==> src/rtl/matmul_sequencer_if.sv <==
// Operand/result/status bundle between the MAC sequencer and its datapath.
interface matmul_sequencer_if #(
  parameter int ADDR_W = 8
) ();
  logic              start;
  logic              stall;
  logic [ADDR_W-1:0] a_addr;
  logic [ADDR_W-1:0] b_addr;
  logic              rd_en;
  logic              acc_en;
  logic              acc_first;
  logic [ADDR_W-1:0] c_addr;
  logic              c_we;
  logic              busy;
  logic              done;
  logic [1:0]        status;

  modport master (
    output start, stall,
    input  a_addr, b_addr, rd_en, acc_en, acc_first, c_addr, c_we, busy, done, status
  );

  modport slave (
    input  start, stall,
    output a_addr, b_addr, rd_en, acc_en, acc_first, c_addr, c_we, busy, done, status
  );
endinterface

==> src/rtl/matmul_sequencer.sv <==
// Walks every C[i][j] of an NxN product: issues A/B reads for k=0..N-1,
// steers the accumulator one cycle behind the reads, then writes the element.
module matmul_sequencer #(
  parameter int N      = 4,
  parameter int IDX_W  = 4,
  parameter int ADDR_W = 8
) (
  input  logic               clock,
  input  logic               reset_n,
  matmul_sequencer_if.slave  bus
);

  typedef enum logic [2:0] {S_IDLE, S_RUN, S_DRAIN, S_WRITE, S_DONE} state_e;

  localparam logic [IDX_W-1:0] LAST = IDX_W'(N - 1);

  state_e            state_q, state_d;
  logic [IDX_W-1:0]  i_q, i_d, j_q, j_d, k_q, k_d;
  logic [ADDR_W-1:0] a_addr_q, a_addr_d, b_addr_q, b_addr_d, c_addr_q, c_addr_d;
  logic              rd_en_q, rd_en_d, rd_first_q, rd_first_d;
  logic              acc_en_q, acc_en_d, acc_first_q, acc_first_d;
  logic              c_we_q, c_we_d, busy_q, busy_d, done_q, done_d;
  logic [1:0]        status_q, status_d;

  function automatic logic [ADDR_W-1:0] idx(input logic [IDX_W-1:0] row,
                                            input logic [IDX_W-1:0] col);
    return ADDR_W'(row) * ADDR_W'(N) + ADDR_W'(col);
  endfunction

  always_ff @(posedge clock or negedge reset_n) begin
    if (!reset_n) begin
      state_q     <= S_IDLE;
      i_q         <= '0;
      j_q         <= '0;
      k_q         <= '0;
      a_addr_q    <= '0;
      b_addr_q    <= '0;
      c_addr_q    <= '0;
      rd_en_q     <= 1'b0;
      rd_first_q  <= 1'b0;
      acc_en_q    <= 1'b0;
      acc_first_q <= 1'b0;
      c_we_q      <= 1'b0;
      busy_q      <= 1'b0;
      done_q      <= 1'b0;
      status_q    <= 2'b00;
    end else begin
      state_q     <= state_d;
      i_q         <= i_d;
      j_q         <= j_d;
      k_q         <= k_d;
      a_addr_q    <= a_addr_d;
      b_addr_q    <= b_addr_d;
      c_addr_q    <= c_addr_d;
      rd_en_q     <= rd_en_d;
      rd_first_q  <= rd_first_d;
      acc_en_q    <= acc_en_d;
      acc_first_q <= acc_first_d;
      c_we_q      <= c_we_d;
      busy_q      <= busy_d;
      done_q      <= done_d;
      status_q    <= status_d;
    end
  end

  // Outputs are registered from the current state, so each strobe appears one
  // cycle after the state that decided it; c_we thus lands after the last acc_en.
  always_comb begin
    state_d     = state_q;
    i_d         = i_q;
    j_d         = j_q;
    k_d         = k_q;
    a_addr_d    = a_addr_q;
    b_addr_d    = b_addr_q;
    c_addr_d    = c_addr_q;
    rd_en_d     = 1'b0;
    rd_first_d  = 1'b0;
    acc_en_d    = rd_en_q;
    acc_first_d = rd_first_q;
    c_we_d      = 1'b0;

    case (state_q)
      S_IDLE, S_DONE: begin
        if (bus.start) begin
          state_d = S_RUN;
          i_d     = '0;
          j_d     = '0;
          k_d     = '0;
        end
      end
      S_RUN: begin
        if (!bus.stall) begin
          rd_en_d    = 1'b1;
          rd_first_d = (k_q == '0);
          a_addr_d   = idx(i_q, k_q);
          b_addr_d   = idx(k_q, j_q);
          if (k_q == LAST) state_d = S_DRAIN;
          else             k_d     = k_q + 1'b1;
        end
      end
      S_DRAIN: state_d = S_WRITE;
      S_WRITE: begin
        c_we_d   = 1'b1;
        c_addr_d = idx(i_q, j_q);
        k_d      = '0;
        if (j_q != LAST) begin
          j_d     = j_q + 1'b1;
          state_d = S_RUN;
        end else if (i_q != LAST) begin
          j_d     = '0;
          i_d     = i_q + 1'b1;
          state_d = S_RUN;
        end else begin
          state_d = S_DONE;
        end
      end
      default: state_d = S_IDLE;
    endcase

    busy_d = (state_d == S_RUN) || (state_d == S_DRAIN) || (state_d == S_WRITE);
    done_d = (state_d == S_DONE) && (state_q != S_DONE);
    case (state_d)
      S_IDLE:  status_d = 2'b00;
      S_DONE:  status_d = 2'b11;
      default: status_d = 2'b01;
    endcase
  end

  assign bus.a_addr    = a_addr_q;
  assign bus.b_addr    = b_addr_q;
  assign bus.rd_en     = rd_en_q;
  assign bus.acc_en    = acc_en_q;
  assign bus.acc_first = acc_first_q;
  assign bus.c_addr    = c_addr_q;
  assign bus.c_we      = c_we_q;
  assign bus.busy      = busy_q;
  assign bus.done      = done_q;
  assign bus.status    = status_q;

endmodule

==> src/flat_wrapper.sv <==
// flat-port wrapper written by rule: the top's interface ports become plain ports
module matmul_sequencer_flat 
#(
  parameter int N      = 4,
  parameter int IDX_W  = 4,
  parameter int ADDR_W = 8
)
  (clock, reset_n, bus_start, bus_stall, bus_a_addr, bus_b_addr, bus_rd_en, bus_acc_en, bus_acc_first, bus_c_addr, bus_c_we, bus_busy, bus_done, bus_status);
  matmul_sequencer_if #(.ADDR_W(ADDR_W)) bus_i ();
  input  logic clock;
  input  logic reset_n;
  input wire logic [$bits(bus_i.start)-1:0] bus_start;
  input wire logic [$bits(bus_i.stall)-1:0] bus_stall;
  output wire logic [$bits(bus_i.a_addr)-1:0] bus_a_addr;
  output wire logic [$bits(bus_i.b_addr)-1:0] bus_b_addr;
  output wire logic [$bits(bus_i.rd_en)-1:0] bus_rd_en;
  output wire logic [$bits(bus_i.acc_en)-1:0] bus_acc_en;
  output wire logic [$bits(bus_i.acc_first)-1:0] bus_acc_first;
  output wire logic [$bits(bus_i.c_addr)-1:0] bus_c_addr;
  output wire logic [$bits(bus_i.c_we)-1:0] bus_c_we;
  output wire logic [$bits(bus_i.busy)-1:0] bus_busy;
  output wire logic [$bits(bus_i.done)-1:0] bus_done;
  output wire logic [$bits(bus_i.status)-1:0] bus_status;
  assign bus_i.start = bus_start;
  assign bus_i.stall = bus_stall;
  assign bus_a_addr = bus_i.a_addr;
  assign bus_b_addr = bus_i.b_addr;
  assign bus_rd_en = bus_i.rd_en;
  assign bus_acc_en = bus_i.acc_en;
  assign bus_acc_first = bus_i.acc_first;
  assign bus_c_addr = bus_i.c_addr;
  assign bus_c_we = bus_i.c_we;
  assign bus_busy = bus_i.busy;
  assign bus_done = bus_i.done;
  assign bus_status = bus_i.status;
  matmul_sequencer #(.N(N), .IDX_W(IDX_W), .ADDR_W(ADDR_W)) u_core (.clock(clock), .reset_n(reset_n), .bus(bus_i));
endmodule
==> config.mk <==
export PLATFORM = ihp-sg13g2
export DESIGN_NAME = matmul_sequencer_flat
export DESIGN_NICKNAME = d
export VERILOG_FILES = /design/src/rtl/matmul_sequencer_if.sv /design/src/rtl/matmul_sequencer.sv /design/src/flat_wrapper.sv
export SDC_FILE = /design/constraint.sdc
export NUM_CORES = 1
export LEC_CHECK = 0
export BUFFER_PORTS_ARGS = -buffer_cell sg13g2_buf_2
export CORE_ASPECT_RATIO = 1.75
export CORE_UTILIZATION = 51
export CTS_BUF_LIST = sg13g2_buf_8
export DETAILED_ROUTE_END_ITERATION = 16
export GPL_TIMING_DRIVEN = 0
export PLACE_DENSITY = 0.82
export RECOVER_POWER = 100
export SYNTH_ARGS = -nofsm -noshare
export SYNTH_HDL_FRONTEND = slang
export SYNTH_SLANG_ARGS = --single-unit
==> constraint.sdc <==
create_clock -name clock -period 3.4 [get_ports clock]
set_clock_uncertainty 0.15 [all_clocks]
set_input_delay 0.68 -clock clock [delete_from_list [all_inputs] [get_ports clock]]
set_output_delay 0.68 -clock clock [all_outputs]
set_load 0.005 [all_outputs]
### Word level (Yosys, flattened, before mapping)

Cells that the tools add are included.

* bits of input ports: 4
* register bits after elaboration: 48

* mux-type cells: 22
* eq/ne operators: 18
* add/sub/neg operators: 6
* bitwise operators: 1
* reductions and logical operators: 13

Operators by type and width (count)
* $mux W4: 7
* $add A6 B4 Y7: 3
* $pmux W4 S2: 2
* $mux W3: 5
* $add A4 B1 Y4 const B: 3
* $eq A3 B2 Y1 const B: 4
* $pmux W3 S4: 1
* $pmux W4 S3: 1
* $ne A2 B2 Y1 const B: 4
* $ne A4 B2 Y1 const B: 2
* $reduce_and A4 Y1: 2
* $eq A3 B1 Y1 const B: 2
* $eq A3 B3 Y1 const B: 2
* $logic_not A3 Y1: 2
* $mux W1: 5
* $eq A4 B2 Y1 const B: 1
* $logic_not A4 Y1: 1
* $pmux W2 S2: 1
* $ne A3 B1 Y1 const B: 1
* $ne A3 B3 Y1 const B: 1
* $reduce_and A3 Y1: 1
* $reduce_bool A3 Y1: 1
* $logic_or A1 B1 Y1: 2
* $ne A2 B1 Y1 const B: 1
* 5 further kinds: 5

### Depth between registers and ports, before layout

Gate-level depths: netlist of run 1.

* depth in word-level cells: 7
* gate-level depth with buffers: 7

### Worst setup path before layout of run 1

No wires, ideal clock.

* path kind: in2reg
* from: input port bus_stall
* to: register u_core.a_addr_q[0] (netlist: u_core.bus.a_addr[0])
* cell stages on the path: 5
* slack: 2.045 ns
* buffers on the path: 2
* setup time: 0.119 ns
* data arrival time: 1.086 ns
* data required time: 3.131 ns
* cells stage by stage: inv_1 -> nand3_1 -> buf_4 -> buf_4 -> a21o_1

* cells in the longest elaborated chain, start to end: 2

RTL lines
* from (decl): line flat_wrapper.sv:13 `input wire logic [$bits(bus_i.stall)-1:0] bus_stall;`
* $not A1 Y1 (no source line)
* $reduce_and A2 Y1 (no source line)
* to (signal assigned): line matmul_sequencer.sv:52 `a_addr_q <= a_addr_d;`
* to (decl): line matmul_sequencer.sv:19 `logic [ADDR_W-1:0] a_addr_q, a_addr_d, b_addr_q, b_addr_d, c_addr_q, c_addr_d;`

No other way between the ends.
A chain may end at the register's enable or synchronous reset.

### Worst setup path in the final report of run 1

* from: register u_core.state_q[1]
* to: register u_core.b_addr_q[0] (netlist: u_core.bus.b_addr[0])

* cells in the longest elaborated chain, start to end: 2

RTL lines
* from (decl): line matmul_sequencer.sv:17 `state_e state_q, state_d;`
* from (signal assigned): line matmul_sequencer.sv:48 `state_q <= state_d;`
* $eq A3 B1 Y1: line matmul_sequencer.sv:82 `case (state_q)`
* $reduce_and A2 Y1 (no source line)
* to (signal assigned): line matmul_sequencer.sv:53 `b_addr_q <= b_addr_d;`
* to (decl): line matmul_sequencer.sv:19

No other way between the ends.

==> results of run 1 <==
[metrics by stage]
| step | hold slack [ns] | power [W] | std cells | util | instance area [sq um] |
|---|---|---|---|---|---|
| floorplan | 0.0336 | 0.00111 | 233 | - | 4020 |
| global route | 0.0566 | 0.00161 | 294 | 0.603 | 4560 |
| detailed placement | 0.0381 | 0.00125 | 281 | 0.586 | 4430 |
| CTS | 0.0460 | 0.00158 | 294 | 0.617 | 4660 |
| global placement | 0.0372 | 0.00123 | 265 | 0.570 | 4310 |
| finish | 0.0461 | 0.00154 | 294 | 0.603 | 4560 |
[worst paths after layout]
check                      cells past startpoint                from              endpoint  slack [ns]
min in group asynchronous                      2             reset_n         u_core.j_q[2]        0.66
min reg2reg                                    0  u_core.acc_first_d  u_core.bus.acc_first        0.05
max in group asynchronous                      4             reset_n  u_core.bus.b_addr[0]        1.87
max reg2reg                                    8   u_core.state_q[1]  u_core.bus.b_addr[0]        1.48
max                                            8   u_core.state_q[1]  u_core.bus.b_addr[0]        1.48
min                                            0  u_core.acc_first_d  u_core.bus.acc_first        0.05
[placed cells by master (no fill, tap or decap)]
cell / Yosys / routed
nand4_1: 2 / 2
nand2b_1: 4 / 4
dlygate4sd2_1: 0 / 2
nor3_1: 10 / 11
a21oi_1: 8 / 8
xnor2_1: 15 / 15
inv_1: 15 / 20
dfrbpq_1: 44 / 44
or2_1: 3 / 3
mux2_1: 5 / 5
buf_4: 8 / 3
buf_8: 2 / 10
nand3b_1: 2 / 2
tielo: 1 / 3
nand2_1: 30 / 30
buf_1: 6 / 54
xor2_1: 2 / 2
dlygate4sd3_1: 0 / 1
a221oi_1: 2 / 2
buf_2: 3 / 6
nand3_1: 4 / 4
a22oi_1: 7 / 7
nor4_1: 5 / 6
nor2_1: 14 / 14
or4_1: 2 / 2
and2_1: 1 / 1
or3_1: 2 / 2
a21o_1: 4 / 4
nor2b_1: 3 / 3
o21ai_1: 24 / 24
[worst max-delay path, cell delays in order (launching register included)]
cell	delay, ns
dfrbpq_1	0.16
dlygate4sd3_1	0.39
buf_1	0.15
inv_1	0.13
nand3_1	0.09
buf_1	0.15
dlygate4sd2_1	0.27
buf_1	0.15
o21ai_1	0.13
[registers in the layout, summed over array words and instances, names as in the netlist]
signal and cells:
u_core.bus.b_addr 7, u_core.bus.a_addr 7, u_core.bus.done 1, u_core.k_q 4, u_core.acc_first_d 1, u_core.state_q 3, u_core.j_q 4, u_core.bus.status 1
u_core.i_q 4, u_core.bus.c_addr 7, u_core.bus.c_we 1, u_core.bus.busy 1, u_core.bus.acc_first 1, u_core.bus.rd_en 1, u_core.bus.acc_en 1
[layout make-up]
type | count | area (sq um)
Sequential cell | 44 | 2160
Fill cell | 434 | 3000
Multi-Input combinational cell | 151 | 1510
Inverter | 16 | 87.1
Buffer | 19 | 205
Clock inverter | 4 | 21.8
Tie cell | 3 | 21.8
Clock buffer | 9 | 212
Timing Repair Buffer | 48 | 354
[power breakdown]
part / total, W / switching (W) / internal [W]
registers: 0.000912 / 0.0000423 / 0.000870
clock network: 0.000324 / 0.000126 / 0.000198
logic: 0.000300 / 0.000184 / 0.000116
total: 0.00154 / 0.000353 / 0.00118
[per-layer routing]
metal   part of all wire  vias to the layer above  track usage
Metal1                 -                      934            -
Metal2              0.58                      758        0.200
Metal3              0.37                       49       0.0804
Metal4             0.049                        0            0
Metal5                 0                        -            0
[cells by family after synthesis]
| kind of cell | Yosys count |
|---|---|
| DFF | 44 |
| AOI/OAI and AO/OA | 45 |
| muxes | 5 |
| and+or+nand+nor | 84 |
| buffers and inverters | 35 |
| other | 1 |
| xor gates and xnor gates | 17 |
==> impl_results.md, run 1 <==
- Status: completed
- I/O Buffers: 32
- Ratio of cells with drive above 1 in the final layout: 0.0646
- Fmax: 522 MHz
- Final TNS setup: 0 ns
- Routed length on Metal2: 3.93 mm
- Avg Inst Size Synth: 17.4 sq um
- Die area: 15500 sq um
- HP Class: reg -> reg
- Yosys cell types: 31
- Vias: 1741
- Latest clock arrival within the worst-skew pair: 0.17 ns
- Fin crit share: 0.564
- Kind of critical path: reg -> reg
- Root buffer cell: buf_8
- Final antenna-violating net count: 0
- Slew Viols, Final: 0
- Ports: 36
- Largest net degree at the start of global routing: 9
- Initial antenna violation count: 0
- Seq/Total Area, Yosys: 0.538
- Compound-Gate Fraction of Synth Area: 0.111
- Area delta synth->final: 13.8%
- Core Rows: 30
- Most area-consuming cells after synthesis: dfrbpq_1 (54%), nand2_1 (5.4%), xnor2_1 (5.4%)
- Routed wl Metal4: 331 um
- Final setup viols: 0
- Post-synth top cells: dfrbpq_1 (44), nand2_1 (30), o21ai_1 (24)
- Die width: 102 um
- Actual slew at the worst max-slew pin: 0.288 ns
- Metal3 wire length: 2.55 mm
- Final Hold Fails: 0
- TritonCTS buffer count: 9
- Post-DP HPWL: 5.14 mm
- N_taps: 0
- Primary FF master, synth: dfrbpq_1
- Most frequent cell after synthesis: dfrbpq_1
- GRT Resource Usage Total: 0.0659
- DIE HEIGHT: 152 um
- Vias in the first global route: 1770
- Final Wtd Congestion: 0.472
- Max-fanout violation count: 0
- Warning count from the yosys run: 1
- Max Cap Violations: 0
- # clock sinks: 44
- Peak VDD IR: 3760 uV
- Static Leak: 204 nW
- Synth Instances: 231
- Avg WL per Cell: 23.2 um
- Worst slack at placement: 1.64 ns
- Post-synthesis mux area share: 0.0226
- CTS tree: built
- H-tree Lvls: 3
- First-pass GRT wire length: 11.1 mm
- Initial Util: 0.530
- Longest Clk Path Bufs: 2
- Synth top area share: 0.538
- Placeable Area: 7570 sq um
- Synth area leader: dfrbpq_1
- Crit path max fanout: 8
- Simple-Gate Fraction of Synth Area: 0.185
- Initial DRC Count: 108
- Unrepaired setup endpoints after global routing: no
- Via/cell ratio: 5.92
- Global route total overflow: 0
- Fin worst setup slack: 1.48 ns
- Final WL: 6.81 mm
- PwrDens: 337 nW/um^2
- Largest family of logic cells by synthesized area: simple AND/OR/NAND/NOR gates
- Resized Gates After CTS: 0
- CP required: 3.28 ns
- Post-synthesis xor/xnor area fraction: 0.0615
- CTS clk-pin slew, worst paths: 0.03 ns
- Startpoint types: register
- Synth Cell Area: 4010 sq um
- Setup crit end kind: register
- CTS Hold Bufs: 0
- Post-CTS Setup Bufs: 0
- Tmin final: 1.92 ns
- Slew Limit Headroom: 0.885
- Final net count: 296
- Pre-antenna DRT Iters: 4
- #FFs+latches synth: 44
- # DRC: 0
- Worst Path Arrival: 1.80 ns
- Antenna diodes: 0
Note: power is estimated with default switching activity, not from simulation.
==> run 2, diff against run 1 <==
ABC_AREA = 1   (was not set)
PLACE_DENSITY = 0.86   (was 0.82)
clock period = 1.7 ns   (was 3.4 ns; I/O delays follow)
==> run 2 against run 1 <==
  * Flip-flop and latch count did not move
  * Area after synthesis decreased by 4.8%
  * Global-route usage shrank 0.081 points
  * Fmax is 37% higher
  * Clock power increased by 100%
  * Power is 120% higher
  * Synthesized cell count grew 8.2%
  * Non-clock buffer count is 12 lower
  * Critical path type unchanged
  * Largest cell class unchanged
==> impl_results.md, run 2 <==
- Kind of critical path: reg -> reg (unchanged)
- #FFs+latches synth: 44 (unchanged)
- Initial antenna violation count: 0 (unchanged)
- Crit path max fanout: 8 (unchanged)
- Final WL: 6.56 mm (was 6.81 mm)
- CTS Hold Bufs: 0 (unchanged)
- Antenna diodes: 0 (unchanged)
- CP top delay family: simple AND/OR/NAND/NOR gates (was buffers and inverters)
- Synth top area share: 0.565 (was 0.538)
- Slew Viols, Final: 0 (unchanged)
- Largest family of logic cells by synthesized area: simple AND/OR/NAND/NOR gates (unchanged)
- Latest clock arrival within the worst-skew pair: 0.17 ns (about the same)
- Final antenna-violating net count: 0 (unchanged)
- CP required: 1.59 ns (was 3.28 ns)
- Peak VDD IR: 7510 uV (was 3760 uV)
- Compound-Gate Fraction of Synth Area: 0.0880 (was 0.111)
- # clock sinks: 44 (unchanged)
- Worst Path Buf+Inv: 3 (was 6)
- Static Leak: 186 nW (was 204 nW)
- Fin worst setup slack: 0.305 ns (was 1.48 ns)
- Tmin final: 1.40 ns (was 1.92 ns)
- Final Hold Fails: 0 (unchanged)
- Most area-consuming cells after synthesis: dfrbpq_1 (56%), nand2_1 (11%), nor2_1 (5.9%) (was dfrbpq_1 (54%), nand2_1 (5.4%), xnor2_1 (5.4%))
- Actual slew at the worst max-slew pin: 0.234 ns (was 0.288 ns)
- Vias: 1722 (was 1741)
- First-pass GRT wire length: 10.3 mm (was 11.1 mm)
- Final Wtd Congestion: 0.455 (was 0.472)
- Placeable Area: 7100 sq um (was 7570 sq um)
- CTS clk-pin slew, worst paths: 0.03 ns (about the same)
- Synth Cell Area: 3820 sq um (was 4010 sq um)
- Resized Gates After CTS: 0 (unchanged)
- Slowest CP cell: dfrbpq_1 (was dlygate4sd3_1)
- Worst Path Arrival: 1.28 ns (was 1.80 ns)
- I/O Buffers: 32 (unchanged)
- Commonest non-fill, non-tap cell in the layout: nand2_1 (was buf_1)
- Avg Inst Size Synth: 15.3 sq um (was 17.4 sq um)
- Pre-antenna DRT Iters: 4 (unchanged)
- Switch share: 0.243 (was 0.230)
- Critical Path, Cell by Cell: inv_1 > nand3_1 > nor2_2 > buf_1 > buf_1 > nand3_1 > o21ai_1 (was dlygate4sd3_1 > buf_1 > inv_1 > nand3_1 > buf_1 > dlygate4sd2_1 > buf_1 > o21ai_1)
- Seq pwr share: 0.597 (was 0.593)
- Warning count from the yosys run: 1 (unchanged)
- Most frequent cell after synthesis: nand2_1 (was dfrbpq_1)
- TritonCTS buffer count: 9 (unchanged)
- Die width: 100 um (was 102 um)
- Post-synthesis mux area share: 0 (was 0.0226)
- Post-synth top cells: nand2_1 (60), dfrbpq_1 (44), nor2_1 (31) (was dfrbpq_1 (44), nand2_1 (30), o21ai_1 (24))
- Post-CTS Setup Bufs: 0 (unchanged)
- Slew Limit Headroom: 0.907 (was 0.885)
- Unrepaired setup endpoints after global routing: no (unchanged)
- Startpoint types: register (unchanged)
- Core Rows: 29 (was 30)
- Avg WL per Cell: 21.2 um (was 23.2 um)
- Synth area leader: dfrbpq_1 (unchanged)
- Vias in the first global route: 1611 (was 1770)
- # DRC: 0 (unchanged)
- Status: completed (unchanged)
- GRT Resource Usage Total: 0.0651 (was 0.0659)
- Post-synthesis xor/xnor area fraction: 0.0342 (was 0.0615)
- Largest net degree at the start of global routing: 9 (unchanged)
- Max Cap Violations: 0 (unchanged)
- Seq/Total Area, Yosys: 0.565 (was 0.538)
- Ratio of cells with drive above 1 in the final layout: 0.0452 (was 0.0646)
- Global route total overflow: 0 (unchanged)
- Fmax: 717 MHz (was 522 MHz)
- DIE HEIGHT: 149 um (was 152 um)
- Longest Clk Path Bufs: 2 (unchanged)
- Yosys cell types: 19 (was 31)
- Worst slack at placement: 0.308 ns (was 1.64 ns)
- Area delta synth->final: 14.7% (was 13.8%)
- Commonest non-fill, non-tap cells in the layout: nand2_1 (60), buf_1 (52), dfrbpq_1 (44) (was buf_1 (54), dfrbpq_1 (44), nand2_1 (30))
- Initial Util: 0.537 (was 0.530)
- H-tree Lvls: 3 (unchanged)
- Setup crit end kind: register (unchanged)
- Initial DRC Count: 105 (was 108)
- CTS tree: built (unchanged)
- Fin crit share: 0.821 (was 0.564)
- Ports: 36 (unchanged)
- Crit path largest cell delay: 0.20 ns (was 0.39 ns)
- Simple-Gate Fraction of Synth Area: 0.254 (was 0.185)
- Share of total power in the clock network: 0.191 (was 0.211)
- Primary FF master, synth: dfrbpq_1 (unchanged)
- Internal power: 0.00257 W (was 0.00118 W)
- PwrDens: 777 nW/um^2 (was 337 nW/um^2)
- Final TNS setup: 0 ns (unchanged)
- Synth Instances: 250 (was 231)
- Max-fanout violation count: 0 (unchanged)
- Post-DP HPWL: 5.18 mm (was 5.14 mm)
- Die area: 15000 sq um (was 15500 sq um)
- Sw Pwr: 0.000828 W (was 0.000353 W)
- HP Class: reg -> reg (unchanged)
- Final setup viols: 0 (unchanged)
- Via/cell ratio: 5.55 (was 5.92)
- Final net count: 312 (was 296)
- Root buffer cell: buf_8 (unchanged)
- N_taps: 0 (unchanged)
- Gate power share: 0.212 (was 0.195)
## run 2: cell count changes in the layout (fill, tap and decap cells not counted), sizes merged, moves of 8 or more
cell | previous run | this run
nor2 | 14 | 35
xnor2 | 15 | 7
nand2 | 30 | 60
nand3 | 4 | 13
inv | 20 | 29
buf | 73 | 64
## run 2: cell families after synthesis
group,Yosys count
AOI/OAI and AO/OA,37
and+or+nand+nor,124
buffers and inverters,35
DFF,44
xor gates and xnor gates,9
other,1
## run 2: final cells by class
| cell class | instances | area [sq um] |
|---|---|---|
| Fill cell | 409 | 2730 |
| Sequential cell | 44 | 2160 |
| Inverter | 25 | 138 |
| Clock buffer | 9 | 212 |
| Buffer | 10 | 74.4 |
| Timing Repair Buffer | 45 | 330 |
| Tie cell | 3 | 21.8 |
| Multi-Input combinational cell | 170 | 1420 |
| Clock inverter | 4 | 21.8 |
## run 2: power groups by stage
stage               clock (W)  combinational [W]  sequential, W
detailed placement          0           0.000791        0.00205
floorplan                   0           0.000456        0.00202
finish               0.000650           0.000720        0.00203
global route         0.000700           0.000827        0.00206
global placement            0           0.000747        0.00203
CTS                  0.000662           0.000796        0.00204
## run 2: worst paths after layout
check | from | to | slack (ns) | cells after the start
min in group asynchronous | reset_n | u_core.j_q[3] | 0.36 | 2
max in group asynchronous | reset_n | u_core.bus.b_addr[6] | 0.66 | 3
setup / recovery | u_core.state_q[2] | u_core.bus.a_addr[2] | 0.30 | 7
hold / removal | u_core.acc_first_d | u_core.bus.acc_first | 0.05 | 0
setup reg to reg | u_core.state_q[2] | u_core.bus.a_addr[2] | 0.30 | 7
hold reg to reg | u_core.acc_first_d | u_core.bus.acc_first | 0.05 | 0
## run 2: worst register-to-register path, stage delays in order, from the launching register on
cell	delay, ns
dfrbpq_1	0.20
inv_1	0.08
nand3_1	0.18
nor2_2	0.19
buf_1	0.13
buf_1	0.17
nand3_1	0.11
o21ai_1	0.05
## run 2: per-layer routing
layer | wire [um] | share of wire | vias to the layer above | track usage
Metal1 | - | - | 943 | -
Metal4 | 277 | 0.042 | 0 | 0.00224
Metal2 | 4120 | 0.63 | 737 | 0.196
Metal5 | 0 | 0 | - | 0
Metal3 | 2160 | 0.33 | 42 | 0.0750
## run 2: through the flow
stage	utilization	instance area, sq um	total power, W	std cells	hold slack, ns
2_1_floorplan	-	3830	0.00248	252	0.0336
3_3_place_gp	0.580	4120	0.00278	284	0.0365
3_5_place_dp	0.593	4210	0.00284	297	0.0419
4_1_cts	0.626	4450	0.00350	310	0.0495
5_1_grt	0.616	4380	0.00359	310	0.0530
6_report	0.616	4380	0.00340	310	0.0465
